### src/rtl/regfile_writeback_if.sv
// Result/write-back bundle between the producing pipeline stages, the write-back
// buffer and the register-file write port, including the decode-stage bypass lookup.
interface regfile_writeback_if #(
    parameter int unsigned DEPTH = 4
);
    localparam int unsigned CW = $clog2(DEPTH) + 1;

    logic          res_valid;
    logic          res_ready;
    logic [4:0]    res_reg;
    logic [31:0]   res_data;
    logic          wb_stall;
    logic          RegWrite;
    logic [4:0]    write_reg;
    logic [31:0]   write_data;
    logic [4:0]    chk_reg_1;
    logic [4:0]    chk_reg_2;
    logic          chk_hit_1;
    logic          chk_hit_2;
    logic [31:0]   chk_data_1;
    logic [31:0]   chk_data_2;
    logic [CW-1:0] pending;

    modport master (
        output res_valid, res_reg, res_data, wb_stall, chk_reg_1, chk_reg_2,
        input  res_ready, RegWrite, write_reg, write_data,
        input  chk_hit_1, chk_hit_2, chk_data_1, chk_data_2, pending
    );

    modport slave (
        input  res_valid, res_reg, res_data, wb_stall, chk_reg_1, chk_reg_2,
        output res_ready, RegWrite, write_reg, write_data,
        output chk_hit_1, chk_hit_2, chk_data_1, chk_data_2, pending
    );
endinterface

### src/rtl/regfile_writeback.sv
// In-order write-back FIFO feeding the register-file write port, with a
// combinational bypass lookup over the still-queued results.
module regfile_writeback #(
    parameter int unsigned DEPTH = 4
) (
    input logic               clk,
    input logic               rst,
    regfile_writeback_if.slave wb
);
    localparam int unsigned PW = $clog2(DEPTH);
    localparam int unsigned CW = PW + 1;

    logic [4:0]    r_reg  [DEPTH];
    logic [31:0]   r_data [DEPTH];
    logic [DEPTH-1:0] r_valid;
    logic [PW-1:0] r_head;
    logic [PW-1:0] r_tail;
    logic [CW-1:0] r_count;

    logic          w_ready;
    logic          w_accept;
    logic          w_retire;
    logic [32:0]   w_look_1;
    logic [32:0]   w_look_2;

    // Walk from oldest to youngest so the last match seen is the youngest one.
    function automatic logic [32:0] lookup(input logic [4:0] r);
        logic [32:0]   res;
        logic [PW-1:0] idx;
        res = '0;
        for (int unsigned i = 0; i < DEPTH; i++) begin
            idx = r_head + PW'(i);
            if (r_valid[idx] && (r_reg[idx] == r) && (r != 5'd0)) begin
                res = {1'b1, r_data[idx]};
            end
        end
        return res;
    endfunction

    // Ready looks only at registered occupancy, so a same-cycle retire never opens a full buffer.
    assign w_ready  = !rst && (r_count < CW'(DEPTH));
    assign w_accept = wb.res_valid && w_ready && (wb.res_reg != 5'd0);
    assign w_retire = !rst && (r_count != '0) && !wb.wb_stall;

    always_comb begin
        w_look_1 = '0;
        w_look_2 = '0;
        if (!rst) begin
            w_look_1 = lookup(wb.chk_reg_1);
            w_look_2 = lookup(wb.chk_reg_2);
        end
    end

    assign wb.res_ready  = w_ready;
    assign wb.RegWrite   = w_retire;
    assign wb.write_reg  = w_retire ? r_reg[r_head]  : '0;
    assign wb.write_data = w_retire ? r_data[r_head] : '0;
    assign wb.chk_hit_1  = w_look_1[32];
    assign wb.chk_data_1 = w_look_1[31:0];
    assign wb.chk_hit_2  = w_look_2[32];
    assign wb.chk_data_2 = w_look_2[31:0];
    assign wb.pending    = r_count;

    // Accept and retire never target the same slot: that would need the buffer both empty and full.
    always_ff @(posedge clk) begin
        if (rst) begin
            r_valid <= '0;
            r_head  <= '0;
            r_tail  <= '0;
            r_count <= '0;
        end else begin
            if (w_accept) begin
                r_reg[r_tail]   <= wb.res_reg;
                r_data[r_tail]  <= wb.res_data;
                r_valid[r_tail] <= 1'b1;
                r_tail          <= r_tail + 1'b1;
            end
            if (w_retire) begin
                r_valid[r_head] <= 1'b0;
                r_head          <= r_head + 1'b1;
            end
            r_count <= r_count + CW'(w_accept) - CW'(w_retire);
        end
    end
endmodule
### src/flat_wrapper.sv
// flat-port wrapper written by rule: the top's interface ports become plain ports
module regfile_writeback_flat 
#(
    parameter int unsigned DEPTH = 4
)
  (clk, rst, wb_res_valid, wb_res_reg, wb_res_data, wb_wb_stall, wb_chk_reg_1, wb_chk_reg_2, wb_res_ready, wb_RegWrite, wb_write_reg, wb_write_data, wb_chk_hit_1, wb_chk_hit_2, wb_chk_data_1, wb_chk_data_2, wb_pending);
  regfile_writeback_if #(.DEPTH(DEPTH)) wb_i ();
  input logic clk;
  input logic rst;
  input wire logic [$bits(wb_i.res_valid)-1:0] wb_res_valid;
  input wire logic [$bits(wb_i.res_reg)-1:0] wb_res_reg;
  input wire logic [$bits(wb_i.res_data)-1:0] wb_res_data;
  input wire logic [$bits(wb_i.wb_stall)-1:0] wb_wb_stall;
  input wire logic [$bits(wb_i.chk_reg_1)-1:0] wb_chk_reg_1;
  input wire logic [$bits(wb_i.chk_reg_2)-1:0] wb_chk_reg_2;
  output wire logic [$bits(wb_i.res_ready)-1:0] wb_res_ready;
  output wire logic [$bits(wb_i.RegWrite)-1:0] wb_RegWrite;
  output wire logic [$bits(wb_i.write_reg)-1:0] wb_write_reg;
  output wire logic [$bits(wb_i.write_data)-1:0] wb_write_data;
  output wire logic [$bits(wb_i.chk_hit_1)-1:0] wb_chk_hit_1;
  output wire logic [$bits(wb_i.chk_hit_2)-1:0] wb_chk_hit_2;
  output wire logic [$bits(wb_i.chk_data_1)-1:0] wb_chk_data_1;
  output wire logic [$bits(wb_i.chk_data_2)-1:0] wb_chk_data_2;
  output wire logic [$bits(wb_i.pending)-1:0] wb_pending;
  assign wb_i.res_valid = wb_res_valid;
  assign wb_i.res_reg = wb_res_reg;
  assign wb_i.res_data = wb_res_data;
  assign wb_i.wb_stall = wb_wb_stall;
  assign wb_i.chk_reg_1 = wb_chk_reg_1;
  assign wb_i.chk_reg_2 = wb_chk_reg_2;
  assign wb_res_ready = wb_i.res_ready;
  assign wb_RegWrite = wb_i.RegWrite;
  assign wb_write_reg = wb_i.write_reg;
  assign wb_write_data = wb_i.write_data;
  assign wb_chk_hit_1 = wb_i.chk_hit_1;
  assign wb_chk_hit_2 = wb_i.chk_hit_2;
  assign wb_chk_data_1 = wb_i.chk_data_1;
  assign wb_chk_data_2 = wb_i.chk_data_2;
  assign wb_pending = wb_i.pending;
  regfile_writeback #(.DEPTH(DEPTH)) u_core (.clk(clk), .rst(rst), .wb(wb_i));
endmodule
### config.mk
export PLATFORM = ihp-sg13g2
export DESIGN_NAME = regfile_writeback_flat
export DESIGN_NICKNAME = d
export VERILOG_FILES = /design/src/rtl/regfile_writeback_if.sv /design/src/rtl/regfile_writeback.sv /design/src/flat_wrapper.sv
export SDC_FILE = /design/constraint.sdc
export NUM_CORES = 1
export LEC_CHECK = 0
export ABC_AREA = 1
export BUFFER_PORTS_ARGS = -buffer_cell sg13g2_buf_4
export CAP_MARGIN = 20
export CORE_ASPECT_RATIO = 1.5
export CORE_UTILIZATION = 55
export DETAILED_ROUTE_END_ITERATION = 12
export PLACE_DENSITY = 0.72
export SYNTH_ARGS = -nofsm -noshare
export SYNTH_HDL_FRONTEND = slang
export SYNTH_SLANG_ARGS = --single-unit
### constraint.sdc
create_clock -name clk -period 4.4 [get_ports clk]
set_input_delay 0.44 -clock clk [delete_from_list [all_inputs] [get_ports clk]]
set_output_delay 0.44 -clock clk [all_outputs]
set_load 0.1 [all_outputs]
==> flow_metrics.py, run 1 <==
metrics = {
    "run_status": {
        "status": "finished with violations",
        "violations": "max-fanout violations",
    },
    "die": {
        "die_w_um": 215,
        "die-area_um2": 65600,
        "num_rows": 71,
        "num_tap_cells": 0,
        "start_util_pct": 55.5,
        "core_area_um2": 48200,
        "die_h_um": 305,
        "io_pins": 159,
    },
    "sta": {
        "setup_tns_ns": 0,
        "tightest_slew_ns": 0.538,
        "max_slew_margin_pct": 78.6,
        "setup_violations": 0,
        "clock.fmax_ghz": 0.277,
        "drv_slew": 0,
        "finalHoldViolCount": 0,
        "finalCriticalPeriod_ns": 3.61,
        "drv_fanout": 1,
        "rsz0062_at_grt": "false",
        "finalCritPeriodShare_pct": 82.1,
        "skew_ns": 0.00579,
    },
    "worst_setup_path": {
        "crit_chain": "buf_1 > buf_1 > inv_8 > buf_1 > buf_1 > nand2_1 > nand2_1 > nand2_1 > o21ai_1 > xnor2_1 > nor3_1 > nand2_1 > inv_8 > buf_1 > buf_1 > nor2_1 > a21oi_2 > buf_4",
        "reg2reg_slack_ns": 2.43,
        "worstSetupStartpointType": "register",
        "path_max_fanout": 8,
        "crit_path_frequent_cell": "buf_1",
        "crit_required_ns": 3.96,
        "crit_slowest_cell": "nand2_1",
        "crit_type": "register to primary output",
        "slowest_delay_ns": 0.31,
        "critPathArrivalTime_ns": 3.17,
        "setup.worst_path.end_class": "primary output",
    },
    "hold_path": {
        "hold_path_class": "input port to register",
    },
    "clock_tree": {
        "tritoncts": "done",
        "numCtsBuffers": 49,
        "htreeDepth": 5,
        "postCtsSetupRepairBufs": 0,
        "ctsHoldBuffers": 0,
        "clockBufferDepth": 3,
        "clkLatencyLatePin_ns": 0.38,
        "ctsResizeCount": 0,
        "clk_pin_slew_ns": 0.03,
        "clock-root-buffer": "buf_8",
        "cts.sinks": 161,
    },
    "finish": {
        "layout_commonest_cell": "nand2_1",
        "syn2layout_area_growth_pct": 14.8,
        "largest_reg_flops": 128,
        "drive_gt1_share_pct": 15.7,
        "fin_area_um2": 30700,
        "nNetsFinal": 2668,
        "final_cell_mix": "458 x nand2_1, 347 x o21ai_1, 230 x buf_1, 184 x nand3_1, 178 x nor2_1",
        "n_antenna_cell": 0,
        "final_util_pct": 63.7,
        "fill_cells": 2718,
    },
    "power": {
        "powerDensity_nw_per_um2": 194,
        "p_leak_nw": 1250,
        "ir_drop_mv": 8.00,
    },
    "drt": {
        "drt_drc_violations_left": 0,
        "drt_wl_total_um": 70500,
        "avgViaCountPerCell": 6.28,
        "ant_nets": 0,
        "drtIter0Drc": 1451,
        "vias": 16441,
        "wire_per_inst_um": 26.9,
        "drtPass1Iterations": 5,
    },
    "grt": {
        "grt_pass1_vias": 15409,
        "grt_max_degree": 17,
        "antenna_found_initial": 0,
        "metal3_usage_pct": 19.1,
        "use_metal4_pct": 2.36,
        "busiest_layer": "Metal2",
        "grt_pass1_wl_um": 108000,
        "grt_overflow_total": 0,
        "track_usage_pct": 14.1,
        "grt_use_metal2_pct": 36.9,
    },
    "yosys": {
        "syn_inst": 2218,
        "ys_warn_count": 1,
        "ys_types": 33,
        "avgSynthCellArea_um2": 12.1,
        "synth_seq_cells": 161,
        "ys_seq_area_share_pct": 29.5,
        "syn_area_um2": 26700,
    },
    "placement": {
        "gp_congestion": 0.561,
        "place_area_um2": 29200,
        "hpwl_um": 57500,
        "port_buffers": 158,
    },
    "run": {
        "max-cap-violations": 0,
    },
}
==> final cells by class <==
cell class                      count  area, µm²  share of cell area, %
Tie cell                          161       1170                   3.81
Clock inverter                      1       5.44                 0.0177
Multi-Input combinational cell   1688      15200                   49.5
Clock buffer                       49       1500                   4.90
Timing Repair Buffer              390       3980                   13.0
Inverter                          166        967                   3.15
Sequential cell                   161       7890                   25.7
==> cells by family after synthesis <==
group,after synthesis,synth area share [%]
other,1,0.0271
xor gates and xnor gates,25,1.36
AOI/OAI and AO/OA,574,21.1
muxes,17,1.15
DFF,161,29.5
and+or+nand+nor,1072,33.1
buffers and inverters,368,13.7
==> layer usage <==
metal | wire length, µm | up-vias
Metal1 | - | 8058
Metal2 | 35300 | 7411
Metal3 | 27100 | 943
Metal4 | 7970 | 29
Metal5 | 117 | -
==> Yosys cell counts (all sizes together) <==
cell / count / share of area [%]
nand2: 577 / 17
o21ai: 347 / 12
buf: 202 / 10
nor2: 187 / 5.2
nand3: 184 / 6.2
a21oi: 167 / 6.9
inv: 166 / 3.6
dfrbpq: 161 / 29
nor3: 76 / 2.7
a22oi: 57 / 2.3
xnor2: 22 / 1.2
and2: 21 / 0.71
mux2: 17 / 1.2
nand2b: 16 / 0.54
nor2b: 6 / 0.22
a221oi: 3 / 0.16
xor2: 3 / 0.16
nand3b: 2 / 0.095
or2: 2 / 0.068
nor4: 1 / 0.081
tiehi: 1 / 0.027
==> final timing paths <==
path	startpoint	end	cells past startpoint
setup / recovery	u_core.r_head[0]$_SDFFE_PP0P_	wb_chk_data_1[15]	18
setup reg to reg	u_core.wb.pending[2]$_SDFF_PP0_	u_core.r_data[0][15]$_DFFE_PP_	10
hold reg to reg	u_core.r_data[1][3]$_DFFE_PP_	u_core.r_data[1][3]$_DFFE_PP_	2
hold / removal	rst	u_core.wb.pending[2]$_SDFF_PP0_	2
==> worst max-delay path, delay by kind of cell (launching register included) <==
kind / cells / cell delay (ns)
buf+inv: 9 / 1.45
xor+xnor: 1 / 0.13
compound gates: 2 / 0.20
simple gates: 6 / 0.77
flops: 1 / 0.23
==> report_power, final <==
part           internal, W  switching, W  total, W
sequential         0.00243      0.000207   0.00263
combinational     0.000534       0.00117   0.00171
clock              0.00108      0.000519   0.00160
==> through the flow <==
step           setup WS (ns)  power (W)  hold WS (ns)  instances
6_report               0.786    0.00594         0.220       2616
5_1_grt                0.557    0.00621         0.186       2616
4_1_cts                0.845    0.00591         0.196       2616
3_5_place_dp            1.27    0.00432         0.310       2566
3_3_place_gp            1.37    0.00428         0.311       2566
2_1_floorplan           1.93    0.00385         0.278       2378
Power figures use the tool's default switching activity.
==> inputs of run 2 (changes only) <==
- PLACE_DENSITY: 0.72 -> 0.75
- clock period: 4.4 -> 3.3 ns (I/O delays scaled with it)
==> flow_metrics.py, run 2 (synthesis gave the netlist of run 1 again) <==
metrics = {
    "run_status": {
        "status": "finished with violations",
        "violations": "max-fanout violations",
    },
    "finish": {
        "n_antenna_cell": 0,
        "fill_cells": 2702,
        "largest_reg_flops": 128,
        "fin_cells": 2637,
        "drive_gt1_share_pct": 16.0,
        "final_util_pct": 64.1,
        "fin_area_um2": 30900,
        "nNetsFinal": 2689,
        "layout_commonest_cell": "nand2_1",
        "syn2layout_area_growth_pct": 15.4,
        "final_cell_mix": "457 x nand2_1, 347 x o21ai_1, 242 x buf_1, 184 x nand3_1, 178 x nor2_1",
    },
    "hold_path": {
        "min_path_cells": 3,
        "hold_end": "u_core.r_data[2][17]$_DFFE_PP_",
        "hp-start": "wb_res_data[17]",
        "hold_path_class": "input port to register",
    },
    "power": {
        "swShare_pct": 32.0,
        "powerDensity_nw_per_um2": 257,
        "intPower_w": 0.00540,
        "p_leak_nw": 1240,
        "pwr-share-clk_pct": 26.8,
        "p_seq_share_pct": 44.2,
        "combPwrFrac_pct": 29.0,
        "p_switching_w": 0.00254,
        "ir_drop_mv": 8.17,
    },
    "worst_setup_path": {
        "worstSetupStartpointType": "register",
        "slowest_delay_ns": 0.26,
        "r2r_start": "u_core.wb.pending[2]$_SDFF_PP0_",
        "crit_required_ns": 2.97,
        "crit_slowest_cell": "xnor2_1",
        "r2r_end": "u_core.r_data[2][8]$_DFFE_PP_",
        "crit_type": "register to primary output",
        "crit_path_frequent_cell": "buf_1",
        "critPathArrivalTime_ns": 2.80,
        "r2r_cells": 8,
        "setup.worst_path.end_class": "primary output",
        "path_max_fanout": 8,
        "crit_chain": "xnor2_1 > buf_1 > buf_1 > nand2_1 > nand2_2 > xnor2_1 > nor2_2 > buf_2 > buf_1 > buf_1 > nand3_1 > nand2_1 > nand2_2 > a21oi_1 > buf_4",
        "reg2reg_slack_ns": 1.38,
    },
    "sta": {
        "finalHoldViolCount": 0,
        "whs_ns": 0.123,
        "finalCritPeriodShare_pct": 94.9,
        "setup_violations": 0,
        "max_slew_margin_pct": 71.2,
        "tightest_slew_ns": 0.722,
        "skew_ns": 0.00533,
        "drv_slew": 0,
        "clock.fmax_ghz": 0.319,
        "finalCriticalPeriod_ns": 3.13,
        "finalWorstSetupSlack_ns": 0.167,
        "drv_fanout": 1,
    },
    "placement": {
        "place_inst": 2583,
        "place_area_um2": 29300,
        "hpwl_um": 58600,
        "dp_slack_ns": 0.556,
        "port_buffers": 158,
        "gp_congestion": 0.518,
    },
    "die": {
        "start_util_pct": 55.5,
        "core_area_um2": 48200,
        "die_w_um": 215,
        "num_tap_cells": 0,
        "io_pins": 159,
        "die_h_um": 305,
        "num_rows": 71,
        "die-area_um2": 65600,
    },
    "drt": {
        "drt_wl_total_um": 72600,
        "drt-metal2-wl_um": 35700,
        "drtIter0Drc": 1580,
        "drt_drc_violations_left": 0,
        "avgViaCountPerCell": 6.37,
        "vias": 16805,
        "dr_wl_metal4_um": 8520,
        "metal3_length_um": 28300,
        "drtPass1Iterations": 5,
        "ant_nets": 0,
        "wire_per_inst_um": 27.5,
    },
    "grt": {
        "grt_pass1_vias": 15470,
        "grt_pass1_wl_um": 110000,
        "antenna_found_initial": 0,
        "track_usage_pct": 14.5,
        "grt_overflow_total": 0,
        "grt_max_degree": 17,
    },
    "clock_tree": {
        "numCtsBuffers": 49,
        "clk_pin_slew_ns": 0.03,
        "htreeDepth": 5,
        "clockBufferDepth": 3,
        "tritoncts": "done",
        "ctsHoldBuffers": 0,
        "cts.sinks": 161,
        "clock-root-buffer": "buf_8",
        "clkLatencyLatePin_ns": 0.38,
    },
    "run": {
        "max-cap-violations": 0,
    },
}
## run 2: changes by cell type in the layout (fill, tap and decap cells not counted)
cell | previous run | this run
nor2b_1 | 5 | 4
nand2_2 | 119 | 120
nor2b_2 | 1 | 2
nand2_1 | 458 | 457
buf_1 | 230 | 242
buf_2 | 2 | 11
## run 2: cell type report
type                       count  area, µm²  area share [%]
clock buffer                  49       1500            4.87
multi-input combinational   1688      15200            49.2
clock inverter                 1       5.44          0.0176
inverter                     166        967            3.13
timing repair buffer         411       4150            13.4
tie                          161       1170            3.79
sequential                   161       7890            25.6
## run 2: power by group through the flow
stage / Sequential, W / Clock, W / Combinational [W]
detailed placement: 0.00352 / 0 / 0.00224
global route: 0.00354 / 0.00223 / 0.00252
CTS: 0.00350 / 0.00213 / 0.00225
global placement: 0.00351 / 0 / 0.00218
finish: 0.00351 / 0.00213 / 0.00230
floorplan: 0.00342 / 0 / 0.00171
## run 2: worst max path at each step
stage | cells after the start | from | endpoint | slack, ns
floorplan | 8 | u_core.wb.pending[1]$_SDFF_PP0_ | wb_write_data[10] | 0.94
global placement | 18 | u_core.r_head[0]$_SDFFE_PP0P_ | wb_chk_data_1[21] | 0.63
detailed placement | 18 | u_core.r_head[0]$_SDFFE_PP0P_ | wb_chk_data_2[2] | 0.56
CTS | 14 | u_core.r_head[1]$_SDFFE_PP0P_ | wb_chk_data_2[2] | 0.13
global route | 17 | u_core.r_head[0]$_SDFFE_PP0P_ | wb_chk_data_1[6] | -0.003
finish | 15 | u_core.r_head[0]$_SDFFE_PP0P_ | wb_chk_data_2[2] | 0.17
## run 2: worst max-delay path, delay by kind of cell (launching register included)
| family | cells | cell delay [ns] |
|---|---|---|
| AOI/OAI and AO/OA | 1 | 0.08 |
| and+or+nand+nor | 6 | 0.61 |
| xor gates and xnor gates | 2 | 0.35 |
| buffers and inverters | 6 | 1.14 |
| DFF | 1 | 0.25 |
## run 2: timing repair
action / 4_1_cts / 5_1_grt
setup buffers: 0 / 4
endpoints found under the setup margin: 0 / 36
hold endpoints to repair: 0 / 0
resized for setup: 0 / 7
## run 2: layer usage
metal   share of wire, %  track usage (%)
Metal2                49             37.7
Metal5              0.18                0
Metal4                12             2.00
Metal3                39             20.2
## run 2: metrics by stage
stage,power (W),TNS (ns)
2_1_floorplan,0.00513,0
3_3_place_gp,0.00569,0
3_5_place_dp,0.00576,0
4_1_cts,0.00789,0
5_1_grt,0.00829,-0.00319
6_report,0.00793,0
==> inputs of run 3 (changes only) <==
- REMOVE_ABC_BUFFERS: unset -> 1
==> flow_metrics.py, run 3 (synthesis gave the netlist of run 1 again) <==
metrics = {
    "run_status": {
        "status": "finished with violations",
        "violations": "max-fanout violations",
    },
    "placement": {
        "gp_congestion": 0.539,
        "port_buffers": 158,
        "hpwl_um": 57100,
        "dp_slack_ns": 0.433,
        "place_inst": 2578,
    },
    "clock_tree": {
        "clockBufferDepth": 3,
        "clkLatencyLatePin_ns": 0.40,
        "ctsHoldBuffers": 0,
        "htreeDepth": 5,
        "tritoncts": "done",
        "numCtsBuffers": 49,
        "clk_pin_slew_ns": 0.03,
        "cts.sinks": 161,
        "clock-root-buffer": "buf_8",
    },
    "hold_path": {
        "hold_path_class": "input port to register",
        "min_path_cells": 3,
        "hp-start": "wb_res_data[19]",
    },
    "run": {
        "max-cap-violations": 0,
    },
    "sta": {
        "max_slew_margin_pct": 73.5,
        "drv_slew": 0,
        "drv_fanout": 1,
        "clock.fmax_ghz": 0.327,
        "finalCriticalPeriod_ns": 3.06,
        "setup_tns_ns": 0,
        "rsz0062_at_grt": "false",
        "tightest_slew_ns": 0.663,
        "skew_ns": 0.0153,
        "finalWorstSetupSlack_ns": 0.239,
        "finalHoldViolCount": 0,
        "finalCritPeriodShare_pct": 92.7,
        "setup_violations": 0,
    },
    "finish": {
        "final_cell_mix": "457 x nand2_1, 347 x o21ai_1, 235 x buf_1, 184 x nand3_1, 178 x nor2_1",
        "layout_commonest_cell": "nand2_1",
        "drive_gt1_share_pct": 16.3,
        "n_antenna_cell": 0,
        "nNetsFinal": 2689,
        "largest_reg_flops": 128,
        "fin_cells": 2637,
        "syn2layout_area_growth_pct": 15.5,
    },
    "grt": {
        "grt_pass1_wl_um": 106000,
        "antenna_found_initial": 0,
        "grt_pass1_vias": 15306,
        "grt_overflow_total": 0,
        "track_usage_pct": 13.9,
        "grt_max_degree": 17,
    },
    "die": {
        "start_util_pct": 55.5,
        "core_area_um2": 48200,
        "io_pins": 159,
        "die_w_um": 215,
        "die-area_um2": 65600,
        "num_tap_cells": 0,
        "die_h_um": 305,
        "num_rows": 71,
    },
    "worst_setup_path": {
        "crit_slowest_cell": "dfrbpq_1",
        "crit_path_frequent_cell": "buf_1",
        "crit_required_ns": 2.97,
        "r2r_start": "u_core.wb.pending[2]$_SDFF_PP0_",
        "crit_type": "register to primary output",
        "r2r_cells": 8,
        "worstSetupStartpointType": "register",
        "slowest_delay_ns": 0.25,
        "critical_path.top_delay_family": "buffers and inverters",
        "critPathArrivalTime_ns": 2.73,
        "worstSetupStartpoint": "u_core.r_head[0]$_SDFFE_PP0P_",
        "crit_chain": "buf_2 > buf_1 > buf_1 > nor2_1 > o21ai_1 > nand2_2 > xnor2_1 > nor2_1 > nand2_2 > buf_2 > inv_8 > buf_1 > buf_1 > nor2_1 > a21oi_2 > buf_4",
        "critPathBufInv": 8,
        "path_max_fanout": 8,
        "critical_path_depth": 16,
        "setup.worst_path.end_class": "primary output",
    },
    "drt": {
        "wire_per_inst_um": 26.3,
        "drtIter0Drc": 1596,
        "vias": 16738,
        "avgViaCountPerCell": 6.35,
        "drtPass1Iterations": 5,
        "ant_nets": 0,
        "drt_wl_total_um": 69400,
        "drt_drc_violations_left": 0,
    },
    "power": {
        "swShare_pct": 31.2,
        "p_switching_w": 0.00245,
        "intPower_w": 0.00540,
        "pwr-share-clk_pct": 26.8,
        "powerDensity_nw_per_um2": 254,
        "p_seq_share_pct": 44.4,
        "p_leak_nw": 1250,
        "ir_drop_mv": 4.84,
        "total_power_w": 0.00786,
        "combPwrFrac_pct": 28.8,
    },
}
-- run 3: area by class of cell --
cell class                      count  area (µm²)
Clock inverter                      1        5.44
Tie cell                          161        1170
Sequential cell                   161        7890
Clock buffer                       49        1500
Fill cell                        2662       17300
Inverter                          166         967
Multi-Input combinational cell   1688       15200
Timing Repair Buffer              411        4170
-- run 3: worst reg2reg max path: cells and delay by family (launching register included) --
kind            cells  stage delay (ns)
buf+inv             2             0.52
simple gates        5             0.95
flops               1             0.20
compound gates      1             0.05
-- run 3: final timing paths --
path	end	slack, ns
hold / removal	u_core.r_data[2][19]$_DFFE_PP_	0.10
setup reg to reg	u_core.r_data[2][28]$_DFFE_PP_	1.46
hold reg to reg	u_core.r_valid[0]$_SDFF_PP0_	0.32
setup / recovery	wb_chk_data_2[12]	0.24
-- run 3: metal layers --
layer / part of all wire (%) / vias to the layer above / wire length, µm / global-route usage [%]
Metal3: 40 / 1037 / 27900 / 19.9
Metal4: 11 / 13 / 7390 / 1.33
Metal1: - / 8107 / - / -
Metal5: 0.082 / - / 57 / 0
Metal2: 49 / 7581 / 34000 / 35.9
-- run 3: repair_timing --
action,in CTS,in global routing
setup buffers,0,9
setup endpoints to repair,0,46
hold endpoints to repair,0,0
gates resized for setup,0,9
-- run 3: power groups by stage --
stage | clock, W | sequential, W | combinational [W]
final | 0.00211 | 0.00349 | 0.00226
after global routing | 0.00222 | 0.00353 | 0.00248
after CTS | 0.00211 | 0.00348 | 0.00222
after detailed placement | 0 | 0.00350 | 0.00220
after global placement | 0 | 0.00349 | 0.00214
after floorplan | 0 | 0.00346 | 0.00154
-- run 3: through the flow --
step | area [µm²] | utilization [%] | hold WS, ns
after floorplan | 25200 | - | 0.278
after global placement | 29300 | 60.8 | 0.292
after detailed placement | 29300 | 60.8 | 0.306
after CTS | 30800 | 63.9 | 0.0642
after global routing | 30900 | 64.1 | 0.0251
final | 30900 | 64.1 | 0.103
